File: config.mk
export PLATFORM = asap7
export DESIGN_NAME = wb_arbiter_2m_flat
export DESIGN_NICKNAME = d
export VERILOG_FILES = /design/src/rtl/wb_arbiter_2m_if.sv /design/src/rtl/wb_arbiter_2m.sv /design/src/flat_wrapper.sv
export SDC_FILE = /design/constraint.sdc
export NUM_CORES = 1
export LEC_CHECK = 0
export BUFFER_PORTS_ARGS = -buffer_cell BUFx2_ASAP7_75t_R
export CELL_PAD_IN_SITES_DETAIL_PLACEMENT = 2
export CELL_PAD_IN_SITES_GLOBAL_PLACEMENT = 2
export CORE_UTILIZATION = 12
export CORNER = BC
export DETAILED_ROUTE_END_ITERATION = 6
export PLACE_DENSITY = 0.93
export SLEW_MARGIN = 25
export SYNTH_ARGS = -nofsm -noshare
export SYNTH_HDL_FRONTEND = slang
export SYNTH_SLANG_ARGS = --single-unit
export TNS_END_PERCENT = 20
File: constraint.sdc
# times in ps, capacitances in fF
create_clock -name clk_i -period 270 [get_ports clk_i]
set_input_delay 27 -clock clk_i [delete_from_list [all_inputs] [get_ports clk_i]]
set_output_delay 27 -clock clk_i [all_outputs]
set_load 0.5 [all_outputs]
File: src/rtl/wb_arbiter_2m_if.sv
// Bus bundle for the two-master Wishbone arbiter: master I, master D and the shared slave port.
// The slave modport is the arbiter's view; the master modport is the view of whatever drives it.
interface wb_arbiter_2m_if #(
  parameter int AW = 64,
  parameter int DW = 16,
  parameter int SW = 2
);

  logic [AW-1:0] iadr_i;
  logic [DW-1:0] idat_i;
  logic          iwe_i;
  logic          istb_i;
  logic          icyc_i;
  logic [SW-1:0] isel_i;
  logic          iack_o;
  logic [DW-1:0] idat_o;

  logic [AW-1:0] dadr_i;
  logic [DW-1:0] ddat_i;
  logic          dwe_i;
  logic          dstb_i;
  logic          dcyc_i;
  logic [SW-1:0] dsel_i;
  logic          dack_o;
  logic [DW-1:0] ddat_o;

  logic [AW-1:0] wbmadr_o;
  logic [DW-1:0] wbmdat_o;
  logic          wbmwe_o;
  logic          wbmstb_o;
  logic          wbmcyc_o;
  logic [SW-1:0] wbmsel_o;
  logic          wbmack_i;
  logic [DW-1:0] wbmdat_i;

  modport slave (
    input  iadr_i, idat_i, iwe_i, istb_i, icyc_i, isel_i,
    output iack_o, idat_o,
    input  dadr_i, ddat_i, dwe_i, dstb_i, dcyc_i, dsel_i,
    output dack_o, ddat_o,
    output wbmadr_o, wbmdat_o, wbmwe_o, wbmstb_o, wbmcyc_o, wbmsel_o,
    input  wbmack_i, wbmdat_i
  );

  modport master (
    output iadr_i, idat_i, iwe_i, istb_i, icyc_i, isel_i,
    input  iack_o, idat_o,
    output dadr_i, ddat_i, dwe_i, dstb_i, dcyc_i, dsel_i,
    input  dack_o, ddat_o,
    input  wbmadr_o, wbmdat_o, wbmwe_o, wbmstb_o, wbmcyc_o, wbmsel_o,
    output wbmack_i, wbmdat_i
  );

endinterface

File: src/rtl/wb_arbiter_2m.sv
// Two-master (I fetch, D load/store) Wishbone arbiter; the owner keeps the bus for its whole CYC.
// Define WBARB_ROUND_ROBIN_EN for round-robin tie breaking; otherwise D wins every tie.
module wb_arbiter_2m (
  input  logic                  clk_i,
  input  logic                  reset_ni,
  wb_arbiter_2m_if.slave        bus,
  output logic [1:0]            gnt_o
);

  // Encoding doubles as the grant code presented on gnt_o.
  typedef enum logic [1:0] {
    IDLE  = 2'b00,
    OWN_I = 2'b01,
    OWN_D = 2'b10
  } state_t;

  state_t state;
  state_t state_nxt;
  state_t tie_winner;

`ifdef WBARB_ROUND_ROBIN_EN
  // last_gnt: 0 = I was the previous owner, 1 = D.
  logic last_gnt;

  always_ff @(posedge clk_i or negedge reset_ni) begin
    if (!reset_ni) begin
      last_gnt <= 1'b0;
    end else if (state == OWN_I && !bus.icyc_i) begin
      last_gnt <= 1'b0;
    end else if (state == OWN_D && !bus.dcyc_i) begin
      last_gnt <= 1'b1;
    end
  end

  assign tie_winner = last_gnt ? OWN_I : OWN_D;
`else
  assign tie_winner = OWN_D;
`endif

  always_ff @(posedge clk_i or negedge reset_ni) begin
    if (!reset_ni) begin
      state <= IDLE;
    end else begin
      state <= state_nxt;
    end
  end

  // Ownership is only released when the owner drops CYC; a waiting master takes over directly.
  always_comb begin
    state_nxt = state;
    case (state)
      IDLE: begin
        if (bus.icyc_i && bus.dcyc_i) begin
          state_nxt = tie_winner;
        end else if (bus.icyc_i) begin
          state_nxt = OWN_I;
        end else if (bus.dcyc_i) begin
          state_nxt = OWN_D;
        end
      end
      OWN_I: begin
        if (!bus.icyc_i) begin
          state_nxt = bus.dcyc_i ? OWN_D : IDLE;
        end
      end
      OWN_D: begin
        if (!bus.dcyc_i) begin
          state_nxt = bus.icyc_i ? OWN_I : IDLE;
        end
      end
      default: begin
        state_nxt = IDLE;
      end
    endcase
  end

  always_comb begin
    bus.wbmadr_o = '0;
    bus.wbmdat_o = '0;
    bus.wbmwe_o  = 1'b0;
    bus.wbmstb_o = 1'b0;
    bus.wbmcyc_o = 1'b0;
    bus.wbmsel_o = '0;
    bus.iack_o   = 1'b0;
    bus.idat_o   = '0;
    bus.dack_o   = 1'b0;
    bus.ddat_o   = '0;
    case (state)
      OWN_I: begin
        bus.wbmadr_o = bus.iadr_i;
        bus.wbmdat_o = bus.idat_i;
        bus.wbmwe_o  = bus.iwe_i;
        bus.wbmstb_o = bus.istb_i;
        bus.wbmcyc_o = bus.icyc_i;
        bus.wbmsel_o = bus.isel_i;
        bus.iack_o   = bus.wbmack_i & bus.icyc_i;
        bus.idat_o   = bus.wbmdat_i;
      end
      OWN_D: begin
        bus.wbmadr_o = bus.dadr_i;
        bus.wbmdat_o = bus.ddat_i;
        bus.wbmwe_o  = bus.dwe_i;
        bus.wbmstb_o = bus.dstb_i;
        bus.wbmcyc_o = bus.dcyc_i;
        bus.wbmsel_o = bus.dsel_i;
        bus.dack_o   = bus.wbmack_i & bus.dcyc_i;
        bus.ddat_o   = bus.wbmdat_i;
      end
      default: begin
      end
    endcase
  end

  assign gnt_o = state;

endmodule
File: src/flat_wrapper.sv
// flat-port wrapper written by rule: the top's interface ports become plain ports
module wb_arbiter_2m_flat 
  (clk_i, reset_ni, gnt_o, bus_iadr_i, bus_idat_i, bus_iwe_i, bus_istb_i, bus_icyc_i, bus_isel_i, bus_iack_o, bus_idat_o, bus_dadr_i, bus_ddat_i, bus_dwe_i, bus_dstb_i, bus_dcyc_i, bus_dsel_i, bus_dack_o, bus_ddat_o, bus_wbmadr_o, bus_wbmdat_o, bus_wbmwe_o, bus_wbmstb_o, bus_wbmcyc_o, bus_wbmsel_o, bus_wbmack_i, bus_wbmdat_i);
  wb_arbiter_2m_if bus_i ();
  input  logic clk_i;
  input  logic reset_ni;
  output logic [1:0] gnt_o;
  input wire logic [$bits(bus_i.iadr_i)-1:0] bus_iadr_i;
  input wire logic [$bits(bus_i.idat_i)-1:0] bus_idat_i;
  input wire logic [$bits(bus_i.iwe_i)-1:0] bus_iwe_i;
  input wire logic [$bits(bus_i.istb_i)-1:0] bus_istb_i;
  input wire logic [$bits(bus_i.icyc_i)-1:0] bus_icyc_i;
  input wire logic [$bits(bus_i.isel_i)-1:0] bus_isel_i;
  output wire logic [$bits(bus_i.iack_o)-1:0] bus_iack_o;
  output wire logic [$bits(bus_i.idat_o)-1:0] bus_idat_o;
  input wire logic [$bits(bus_i.dadr_i)-1:0] bus_dadr_i;
  input wire logic [$bits(bus_i.ddat_i)-1:0] bus_ddat_i;
  input wire logic [$bits(bus_i.dwe_i)-1:0] bus_dwe_i;
  input wire logic [$bits(bus_i.dstb_i)-1:0] bus_dstb_i;
  input wire logic [$bits(bus_i.dcyc_i)-1:0] bus_dcyc_i;
  input wire logic [$bits(bus_i.dsel_i)-1:0] bus_dsel_i;
  output wire logic [$bits(bus_i.dack_o)-1:0] bus_dack_o;
  output wire logic [$bits(bus_i.ddat_o)-1:0] bus_ddat_o;
  output wire logic [$bits(bus_i.wbmadr_o)-1:0] bus_wbmadr_o;
  output wire logic [$bits(bus_i.wbmdat_o)-1:0] bus_wbmdat_o;
  output wire logic [$bits(bus_i.wbmwe_o)-1:0] bus_wbmwe_o;
  output wire logic [$bits(bus_i.wbmstb_o)-1:0] bus_wbmstb_o;
  output wire logic [$bits(bus_i.wbmcyc_o)-1:0] bus_wbmcyc_o;
  output wire logic [$bits(bus_i.wbmsel_o)-1:0] bus_wbmsel_o;
  input wire logic [$bits(bus_i.wbmack_i)-1:0] bus_wbmack_i;
  input wire logic [$bits(bus_i.wbmdat_i)-1:0] bus_wbmdat_i;
  assign bus_i.iadr_i = bus_iadr_i;
  assign bus_i.idat_i = bus_idat_i;
  assign bus_i.iwe_i = bus_iwe_i;
  assign bus_i.istb_i = bus_istb_i;
  assign bus_i.icyc_i = bus_icyc_i;
  assign bus_i.isel_i = bus_isel_i;
  assign bus_iack_o = bus_i.iack_o;
  assign bus_idat_o = bus_i.idat_o;
  assign bus_i.dadr_i = bus_dadr_i;
  assign bus_i.ddat_i = bus_ddat_i;
  assign bus_i.dwe_i = bus_dwe_i;
  assign bus_i.dstb_i = bus_dstb_i;
  assign bus_i.dcyc_i = bus_dcyc_i;
  assign bus_i.dsel_i = bus_dsel_i;
  assign bus_dack_o = bus_i.dack_o;
  assign bus_ddat_o = bus_i.ddat_o;
  assign bus_wbmadr_o = bus_i.wbmadr_o;
  assign bus_wbmdat_o = bus_i.wbmdat_o;
  assign bus_wbmwe_o = bus_i.wbmwe_o;
  assign bus_wbmstb_o = bus_i.wbmstb_o;
  assign bus_wbmcyc_o = bus_i.wbmcyc_o;
  assign bus_wbmsel_o = bus_i.wbmsel_o;
  assign bus_i.wbmack_i = bus_wbmack_i;
  assign bus_i.wbmdat_i = bus_wbmdat_i;
  wb_arbiter_2m u_core (.clk_i(clk_i), .reset_ni(reset_ni), .bus(bus_i), .gnt_o(gnt_o));
endmodule
== Word level (Yosys, flattened, before mapping) ==
Cells that the tools add are included.

* Flip-flop bits (word level): 2
* Bits of input ports: 189
* Output and inout bits: 121

* Equal/unequal tests: 5
* Muxes and demuxes: 18
* Bitwise operators: 2
* Reductions and logical operators: 3

{| class="wikitable"
|+ Operator list
! operator !! count
|-
| $pmux 64 s2 || 1
|-
| $mux 16 || 2
|-
| $pmux 16 s2 || 1
|-
| $mux 2 || 6
|-
| $pmux 1 s2 || 3
|-
| $pmux 2 s3 || 1
|-
| $ne 2x2->1 const B || 2
|-
| $ne 4x3->1 const B || 1
|-
| $pmux 2 s2 || 1
|-
| $mux 1 || 3
|-
| $reduce_and 3->1 || 1
|-
| $and 1x1->1 || 2
|-
| $eq 2x1->1 const B || 1
|-
| $eq 2x2->1 const B || 1
|-
| $logic_not 2->1 || 1
|-
| $logic_and 1x1->1 || 1
|}

== Longest topological paths before layout ==
Gate-level depths: netlist of the first run.

* Word-level depth: 4
* Depth in mapped cells: 6

== Worst setup path after synthesis of the first run ==
OpenSTA, ideal clock, no wires.

* Path type: reg-to-output
* Start point: register u_core.state[0], in the netlist u_core.gnt_o[0]
* End point: output bus_wbmadr_o[30]
* Arrival time: 134.8 ps
* Required time: 243.0 ps
* Slack: 108.2 ps
* Stages on the path, launching flop included: 6
* Buffers on the path: 3
* Cells stage by stage: DFFASRHQNx1 -> BUFx3 -> AND2x4 -> BUFx12f -> BUFx12f -> AO22x2

* Longest elaborated chain between the ends: 2
* Elaborated cells between the ends (all ways): 3
* Those cells by class: eq/ne (2); mux (1)

{| class="wikitable"
|+ RTL lines
! item !! line !! text
|-
| start: declaration || wb_arbiter_2m.sv:17 || <nowiki>state_t state;</nowiki>
|-
| start signal: assignment || wb_arbiter_2m.sv:44 || <nowiki>state <= state_nxt;</nowiki>
|-
| $eq 2x2->1 or $eq 2x1->1 (tied branches) || wb_arbiter_2m.sv:88 || <nowiki>case (state)</nowiki>
|-
| $pmux 64 s2 (*) || wb_arbiter_2m.sv:88 ||
|-
| end: declaration || flat_wrapper.sv:24 || <nowiki>output wire logic [$bits(bus_i.wbmadr_o)-1:0] bus_wbmadr_o;</nowiki>
|}

Every way passes the cells marked *; elsewhere a longest branch is shown, timed or not.

== Worst setup path in the final report of the first run ==
* Start point: register u_core.state[1], in the netlist u_core.gnt_o[1]
* End point: output bus_wbmdat_o[11]

* Longest elaborated chain between the ends: 2
* Elaborated cells between the ends (all ways): 3
* Those cells by class: eq/ne (2); mux (1)

{| class="wikitable"
|+ RTL lines
! item !! line !! text
|-
| $eq 2x2->1 or $eq 2x1->1 (tied branches) || wb_arbiter_2m.sv:88 ||
|-
| $pmux 16 s2 (*) || wb_arbiter_2m.sv:88 ||
|-
| end: declaration || flat_wrapper.sv:25 || <nowiki>output wire logic [$bits(bus_i.wbmdat_o)-1:0] bus_wbmdat_o;</nowiki>
|}

Marked as above.

==> results_dict.tcl, run 1 <==
set metrics [dict create \
    worstReg2RegStart "u_core.gnt_o[0]" \
    postSynth.asyncResetShare_pct 100.0 \
    row_count 46 \
    startpoint "u_core.gnt_o[1]" \
    fin_cells 540 \
    reg2reg_depth 3 \
    cts.path.max_buffers 2 \
    die-area_um2 215.0 \
    vias 3297 \
    coreArea_um2 156.9 \
    reg2reg_slack_ps 140 \
    yosys.area_share.xor_xnor_pct 0 \
    violations "negative setup slack" \
    grt_setup_unrepaired "no" \
    cts.reportedPaths.clkPinSlew_ps 7 \
    setup_viol 12 \
    period_share_pct 101.7 \
    p_per_area_nw_per_um2 6256 \
    status "finished, violations left" \
    post_drt_wl_per_cell_um 2.743 \
    syn_area_um2 19.25 \
    yosys.cell_types.count 16 \
    root_buffer "BUFx4" \
    die_y_um 14.66 \
    yosysTopAreaCell "AO22x1" \
    startpoint_type "flip-flop" \
    grt_usage_pct 7.712 \
    drv_slew 0 \
    relSlewSlack_pct 42.57 \
    drive_gt1_share_pct 81.03 \
    via_per_inst 6.106 \
    synth_area_leaders "AO22x1 (31%), AO22x2 (30%), AND3x1 (15%)" \
    gp_congestion 0.5899 \
    dp_slack_ps 59.16 \
    hold_viol 0 \
    htreeDepth 1 \
    numCtsBuffers 3 \
    synth-compound-area-share_pct 62.20 \
    power_leakage_uw 0.02322 \
    finalInstanceArea_um2 42.35 \
    endpoint "bus_wbmdat_o[11]" \
    drtIter0Drc 76 \
    rr_endpoint "u_core.gnt_o[0]" \
    synth_most_common_cell "AO22x1" \
    die_w_um 14.66 \
    hold_path.class "input port to asynchronous set/reset pin" \
    largest_register_ffs 2 \
    diodes 0 \
    initial_core_util_pct 12.26 \
    firstDrtPassIters 4 \
    post-cts-setup-buffers 0 \
    drc 0 \
    synth_common_cells "AO22x1 (45), AO22x2 (40), AND3x1 (34)" \
    cts_tree "built" \
    overflow 0 \
    drt_wl_total_um 1481 \
    final_core_util_pct 26.99 \
    io_pins 310 \
    cp_max_fo 86 \
    synth_top_area_share_pct 30.68 \
    setup_slack_ps -4.628 \
    grt_pass1_wl_um 2061 \
    clk_latency_ps 32 \
    ys.flop_type "DFFASRHQNx1" \
    drv_cap 0 \
    cp-end-kind "primary output" \
    synth_comb_area_leader "compound AO/OA/AOI/OAI gates" \
    first_global_vias 3589 \
    nNetsFinal 639 \
    synth-seq-cells 2 \
    hpwlAfterDp_um 1305 \
    clock-sinks 2 \
    yosys.area_share.adder_pct 0 \
    worst_slew_pin_slew_ps 183.8 \
    cp.arrival_ps 248 \
    postPlaceCellArea_um2 41.90 \
    yosysSeqAreaShare_pct 3.939 \
    worstPathRequired_ps 243 \
    placed_cells 535 \
    ant_nets 0 \
    syn-instance-count 154 \
    fmaxAchievable_mhz 3641 \
    area_delta_synth_final_pct 120.1 \
    syn_area_per_cell_um2 0.1250 \
    port_buffers 309 \
    ys_warn_count 1 \
    grt_max_degree 87 \
    period_minus_slack_ps 274.6 \
    synth_simple_gate_area_share_pct 17.88 \
    irDropWorstVdd_uv 1432 \
    skew_ps 0.2825 \
    crit_type "flip-flop to primary output" \
]
## through the flow
step	setup TNS [ps]	hold WS (ps)	total power, µW
floorplan	0	10.10	112.7
global placement	0	20.81	227.7
detailed placement	0	20.94	232.4
CTS	0	11.09	266.0
global route	0	10.87	275.9
finish	-18.26	10.58	265.0
## metal layers
layer / GRT usage [%] / up-vias / wire (µm)
M7: 0 / - / 0
M6: 0 / 0 / 1
M5: 4.170 / 2 / 168
M4: 6.998 / 154 / 290
M3: 14.73 / 381 / 603
M2: 12.31 / 1532 / 418
M1: - / 1228 / -
## layout make-up
type,instances,area (µm²)
Tap cell,92,2.683
Clock buffer,3,0.3062
Sequential cell,2,0.7582
Timing Repair Buffer,314,22.93
Fill cell,956,114.6
Tie cell,2,0.08748
Inverter,2,0.1750
Multi-Input combinational cell,125,15.41
## worst max-delay path, cell delays in order, from the launching register on
cell and delay, ps:
DFFASRHQNx1 55, INVx5 18, AND2x4 36, AO22x1 46, BUFx2 16
## report_power, final
group | switching, µW | internal, µW
clock | 5.78 | 26.2
combinational | 81.7 | 140
sequential | 1.62 | 9.50
## what timing repair did
item / in CTS / in global routing
endpoints found under the hold margin: 2 / 0
resized for setup: 0 / 0
hold buffers: 2 / 0
## cells by family after synthesis
group | count (synthesis)
AO/OA/AOI/OAI | 87
buffers and inverters | 26
flip-flops | 2
other | 1
AND/OR/NAND/NOR | 38
## layout by cell type, fill, tap and decap left out, drive strengths merged
master | netlist | final
AND2 | 3 | 3
AND3 | 34 | 34
AO22 | 85 | 85
BUF | 24 | 317
DFFASRHQN | 2 | 2
INV | 2 | 2
NAND2 | 1 | 1
OA211 | 1 | 1
OAI21 | 1 | 1
TIEHI | 1 | 2
## how the worst min path moves through the flow
stage	depth (start not counted)	end	slack, ps
final	3	u_core.gnt_o[0]	11
after global routing	3	u_core.gnt_o[1]	11
after CTS	3	u_core.gnt_o[0]	11
after detailed placement	1	u_core.gnt_o[1]	21
after global placement	1	u_core.gnt_o[0]	21
after floorplan	0	u_core.gnt_o[0]	10
Note: power is estimated with default switching activity, not from simulation.
==> run 2, diff against run 1 <==
BUFFER_PORTS_ARGS = -buffer_cell BUFx4_ASAP7_75t_R   (was -buffer_cell BUFx2_ASAP7_75t_R)
CORE_MARGIN = 1.2   (was unset)
SKIP_CTS_REPAIR_TIMING = 1   (was unset)
==> run 2 against run 1 <==
Net effect: via count up 0.39%; utilization rose by 5.9 points; combinational power grew 32%; wire length rose by 3.6%; the run now ends clean; fmax rose by 5.9%; clock skew up 0.072 ps; largest cell class unchanged; largest power group unchanged; final cell count unchanged; sequential power hardly changed; cell area increased by 21%; register-to-register slack got worse by 3 ps.
==> results_dict.tcl, run 2 (synthesis results as in run 1) <==
set metrics [dict create \
    skew_ps 0.3547 \
    rr_endpoint "u_core.gnt_o[0]" \
    tns_ps 0 \
    port_buffers 309 \
    layout_common_cells "BUFx4 (312), AO22x1 (45), AO22x2 (40)" \
    initial_core_util_pct 12.32 \
    area_delta_synth_final_pct 167.1 \
    n_fill_cell 943 \
    coreArea_um2 156.3 \
    grt_max_degree 87 \
    drv_cap 0 \
    first_global_vias 3528 \
    cts.reportedPaths.clkPinSlew_ps 7 \
    post_drt_wl_per_cell_um 2.843 \
    clk_latency_ps 32 \
    die-area_um2 226.9 \
    die_y_um 15.06 \
    cts_tree "built" \
    final_common_cell "BUFx4" \
    period_share_pct 96.05 \
    die_w_um 15.06 \
    drt_wl_total_um 1535 \
    power_leakage_uw 0.03299 \
    worst_slew_pin_slew_ps 120.5 \
    crit_type "flip-flop to primary output" \
    row_count 46 \
    worstReg2RegStart "u_core.gnt_o[1]" \
    fmaxAchievable_mhz 3856 \
    nNetsFinal 639 \
    hold_viol 0 \
    drv_slew 0 \
    cp.arrival_ps 232 \
    hold_path.class "input port to asynchronous set/reset pin" \
    cp_max_fo 86 \
    hpwlAfterDp_um 1372 \
    worstPathRequired_ps 243 \
    regArea_um2 0.7582 \
    cp-end-kind "primary output" \
    reg2reg_slack_ps 137 \
    ant_nets 0 \
    status "finished clean" \
    via_per_inst 6.130 \
    firstDrtPassIters 4 \
    power.total_uw 336.9 \
    grt_usage_pct 7.726 \
    p_per_area_nw_per_um2 6553 \
    largest_register_ffs 2 \
    overflow 0 \
    vias 3310 \
    startpoint_type "flip-flop" \
    setup_viol 0 \
    drc 0 \
    diodes 0 \
    irDropWorstVdd_uv 1364 \
    io_pins 310 \
    drtIter0Drc 53 \
    cts.path.max_buffers 2 \
    grt_setup_unrepaired "no" \
    numCtsBuffers 3 \
    gp_congestion 0.5711 \
    relSlewSlack_pct 62.34 \
    clock-sinks 2 \
    grt_pass1_wl_um 2176 \
    multiInputGateArea_um2 15.44 \
    root_buffer "BUFx4" \
    reg2reg_depth 3 \
    htreeDepth 1 \
    drive_gt1_share_pct 81.03 \
    period_minus_slack_ps 259.3 \
]
[run 2: cell count changes in the layout (fill, tap and decap cells not counted)]
cell | previous run | this run
AND2x4 | 2 | 1
BUFx3 | 3 | 4
BUFx2 | 311 | 1
AND2x6 | 0 | 1
BUFx4 | 3 | 312
[run 2: worst max path at each step]
| stage | startpoint | endpoint | depth (start not counted) |
|---|---|---|---|
| floorplan | u_core.gnt_o[0] | bus_wbmadr_o[30] | 5 |
| global placement | u_core.gnt_o[1] | bus_wbmdat_o[10] | 4 |
| detailed placement | u_core.gnt_o[1] | bus_wbmdat_o[10] | 4 |
| global route | u_core.gnt_o[0] | bus_wbmadr_o[16] | 4 |
| finish | u_core.gnt_o[0] | bus_wbmadr_o[16] | 4 |
| CTS | u_core.gnt_o[1] | bus_wbmdat_o[10] | 4 |
[run 2: worst max-delay path, stage by stage (launching register included)]
cell and delay, ps:
DFFASRHQNx1 53, INVx3 28, AND2x6 39, AO22x1 33, BUFx4 18
[run 2: metal layers]
metal	routed length [µm]	global-route usage (%)	vias up	part of all wire [%]
M1	-	-	1228	-
M2	498	13.81	1560	32
M3	582	13.10	369	38
M4	265	6.362	153	17
M5	189	5.349	0	12
M6	0	0	0	0
M7	0	0	-	0
[run 2: area by class of cell]
type                       instances  area share [%]
clock buffer                       3          0.5956
inverter                           2          0.3403
sequential                         2           1.475
tap                               92           5.218
tie                                2          0.1702
multi-input combinational        125           30.03
timing repair buffer             314           62.17
[run 2: metrics by stage]
step | utilization, % | std cells | worst slack, ps | cell area (µm²) | hold WS [ps]
6_report | 32.90 | 540 | 10.67 | 51.41 | 2.601
5_1_grt | 32.90 | 540 | 7.393 | 51.41 | 2.994
3_3_place_gp | 32.58 | 535 | 41.29 | 50.91 | 24.52
4_1_cts | 32.78 | 538 | 2.399 | 51.22 | -9.473
2_1_floorplan | - | 155 | 108.2 | 19.29 | 10.10
3_5_place_dp | 32.58 | 535 | 37.78 | 50.91 | 24.66
[run 2: power by group]
part / total (µW) / internal (µW) / leakage, µW / switching [µW]
sequential: 11.0 / 9.50 / 0.000227 / 1.52
clock: 32.0 / 26.2 / 0.000228 / 5.82
combinational: 294 / 212 / 0.0325 / 81.4
==> run 3, diff against run 2 <==
PLACE_DENSITY = 0.95   (was 0.93)
==> run 3 against run 2 <==
Net effect: the flow now finishes with violations (negative setup slack); wire length increased by 5.4%; largest power group unchanged; total power increased by 1.9%; first-iteration DRC count increased by 26%; flip-flop and latch count unchanged; clock skew about the same; via count increased by 1.4%; global-route usage increased by 0.30 points; critical path type unchanged; sequential power increased by 4%.
==> results_dict.tcl, run 3 (synthesis results as in run 1) <==
set metrics [dict create \
    layout_common_cells "BUFx4 (312), AO22x1 (44), AO22x2 (41)" \
    root_buffer "BUFx4" \
    skew_ps 0.3454 \
    worst_slew_pin_slew_ps 148.8 \
    worstReg2RegStart "u_core.gnt_o[1]" \
    hpwlAfterDp_um 1431 \
    multiInputGateArea_um2 15.63 \
    final_common_cell "BUFx4" \
    gp_congestion 0.5635 \
    drtIter0Drc 67 \
    port_buffers 309 \
    cp_top_family "flip-flops" \
    p_per_area_nw_per_um2 6592 \
    worstPathRequired_ps 243 \
    clk_latency_ps 32 \
    fmaxAchievable_mhz 3683 \
    diodes 0 \
    crit_chain "INVx5 > AND2x6 > AO22x2 > BUFx4" \
    irDropWorstVdd_uv 1314 \
    setup_slack_ps -1.544 \
    nNetsFinal 645 \
    grt_setup_unrepaired "no" \
    area_delta_synth_final_pct 170.7 \
    grt_pass1_wl_um 2228 \
    row_count 46 \
    die-area_um2 226.9 \
    die_w_um 15.06 \
    drv_cap 0 \
    startpoint_type "flip-flop" \
    firstDrtPassIters 2 \
    hold_path.class "input port to asynchronous set/reset pin" \
    dp_slack_ps 38.72 \
    initial_core_util_pct 12.32 \
    clock-sinks 2 \
    slowest_delay_ps 56 \
    vias 3356 \
    drt_wl_total_um 1618 \
    violations "negative setup slack" \
    cts.path.max_buffers 2 \
    tns_ps -4.604 \
    drc 0 \
    ant_nets 0 \
    power_leakage_uw 0.03369 \
    cp-end-kind "primary output" \
    largest_register_ffs 2 \
    grt_usage_pct 8.031 \
    reg2reg_slack_ps 112 \
    htreeDepth 1 \
    setup_viol 9 \
    crit_type "flip-flop to primary output" \
    cp_max_fo 86 \
    first_global_vias 3484 \
    coreArea_um2 156.3 \
    crit_slowest_cell "DFFASRHQNx1" \
    overflow 0 \
    drive_gt1_share_pct 81.50 \
    regArea_um2 0.7582 \
    via_per_inst 6.147 \
    status "finished, violations left" \
    post_drt_wl_per_cell_um 2.963 \
    final_core_util_pct 33.34 \
    cts_tree "built" \
    grt_max_degree 87 \
    n_fill_cell 931 \
    io_pins 310 \
    hold_viol 0 \
    fin_cells 546 \
    placed_cells 535 \
    period_share_pct 100.6 \
    rr_endpoint "u_core.gnt_o[0]" \
    die_y_um 15.06 \
    path_buf_inv 2 \
    drv_slew 0 \
    cp.arrival_ps 245 \
    period_minus_slack_ps 271.5 \
    relSlewSlack_pct 53.50 \
    reg2reg_depth 5 \
    cts.reportedPaths.clkPinSlew_ps 7 \
    numCtsBuffers 3 \
]
## run 3: per-layer routing
layer / vias up / track usage, % / wire length (µm)
M7: - / 0 / 0
M6: 0 / 0 / 0
M5: 4 / 5.240 / 191
M4: 165 / 7.211 / 300
M3: 373 / 14.41 / 646
M2: 1573 / 13.17 / 480
M1: 1241 / - / -
## run 3: worst max-delay path by stage
stage,cells after the start,end,startpoint
final,4,bus_wbmcyc_o,u_core.gnt_o[1]
after global routing,4,bus_wbmadr_o[22],u_core.gnt_o[1]
after CTS,4,bus_wbmdat_o[14],u_core.gnt_o[1]
after detailed placement,4,bus_wbmdat_o[14],u_core.gnt_o[1]
after global placement,4,bus_wbmstb_o,u_core.gnt_o[1]
after floorplan,5,bus_wbmadr_o[30],u_core.gnt_o[0]
## run 3: worst reg2reg max path, delay by kind of cell, from the launching register on
| family | cells | stage delay, ps |
|---|---|---|
| flops | 1 | 56 |
| buf+inv | 4 | 66 |
| compound gates | 1 | 23 |
## run 3: final cells by class
| type | count | share of cell area (%) |
|---|---|---|
| Timing Repair Buffer | 319 | 62.30 |
| Multi-Input combinational cell | 126 | 30.00 |
| Tap cell | 92 | 5.150 |
| Sequential cell | 2 | 1.455 |
| Clock buffer | 3 | 0.5877 |
| Inverter | 2 | 0.3359 |
| Tie cell | 2 | 0.1679 |
## run 3: metrics by stage
step	total power, µW	cell area, µm²	hold WS (ps)
3_3_place_gp	302.7	50.91	24.55
6_report	343.4	52.09	2.455
3_5_place_dp	307.2	50.91	24.49
4_1_cts	340.2	51.22	-9.592
2_1_floorplan	112.7	19.29	10.10
5_1_grt	357.9	52.09	2.496
## run 3: report_power, final
part	internal, µW	switching [µW]
Clock	26.2	5.95
Sequential	9.50	1.91
Combinational	217	83.1
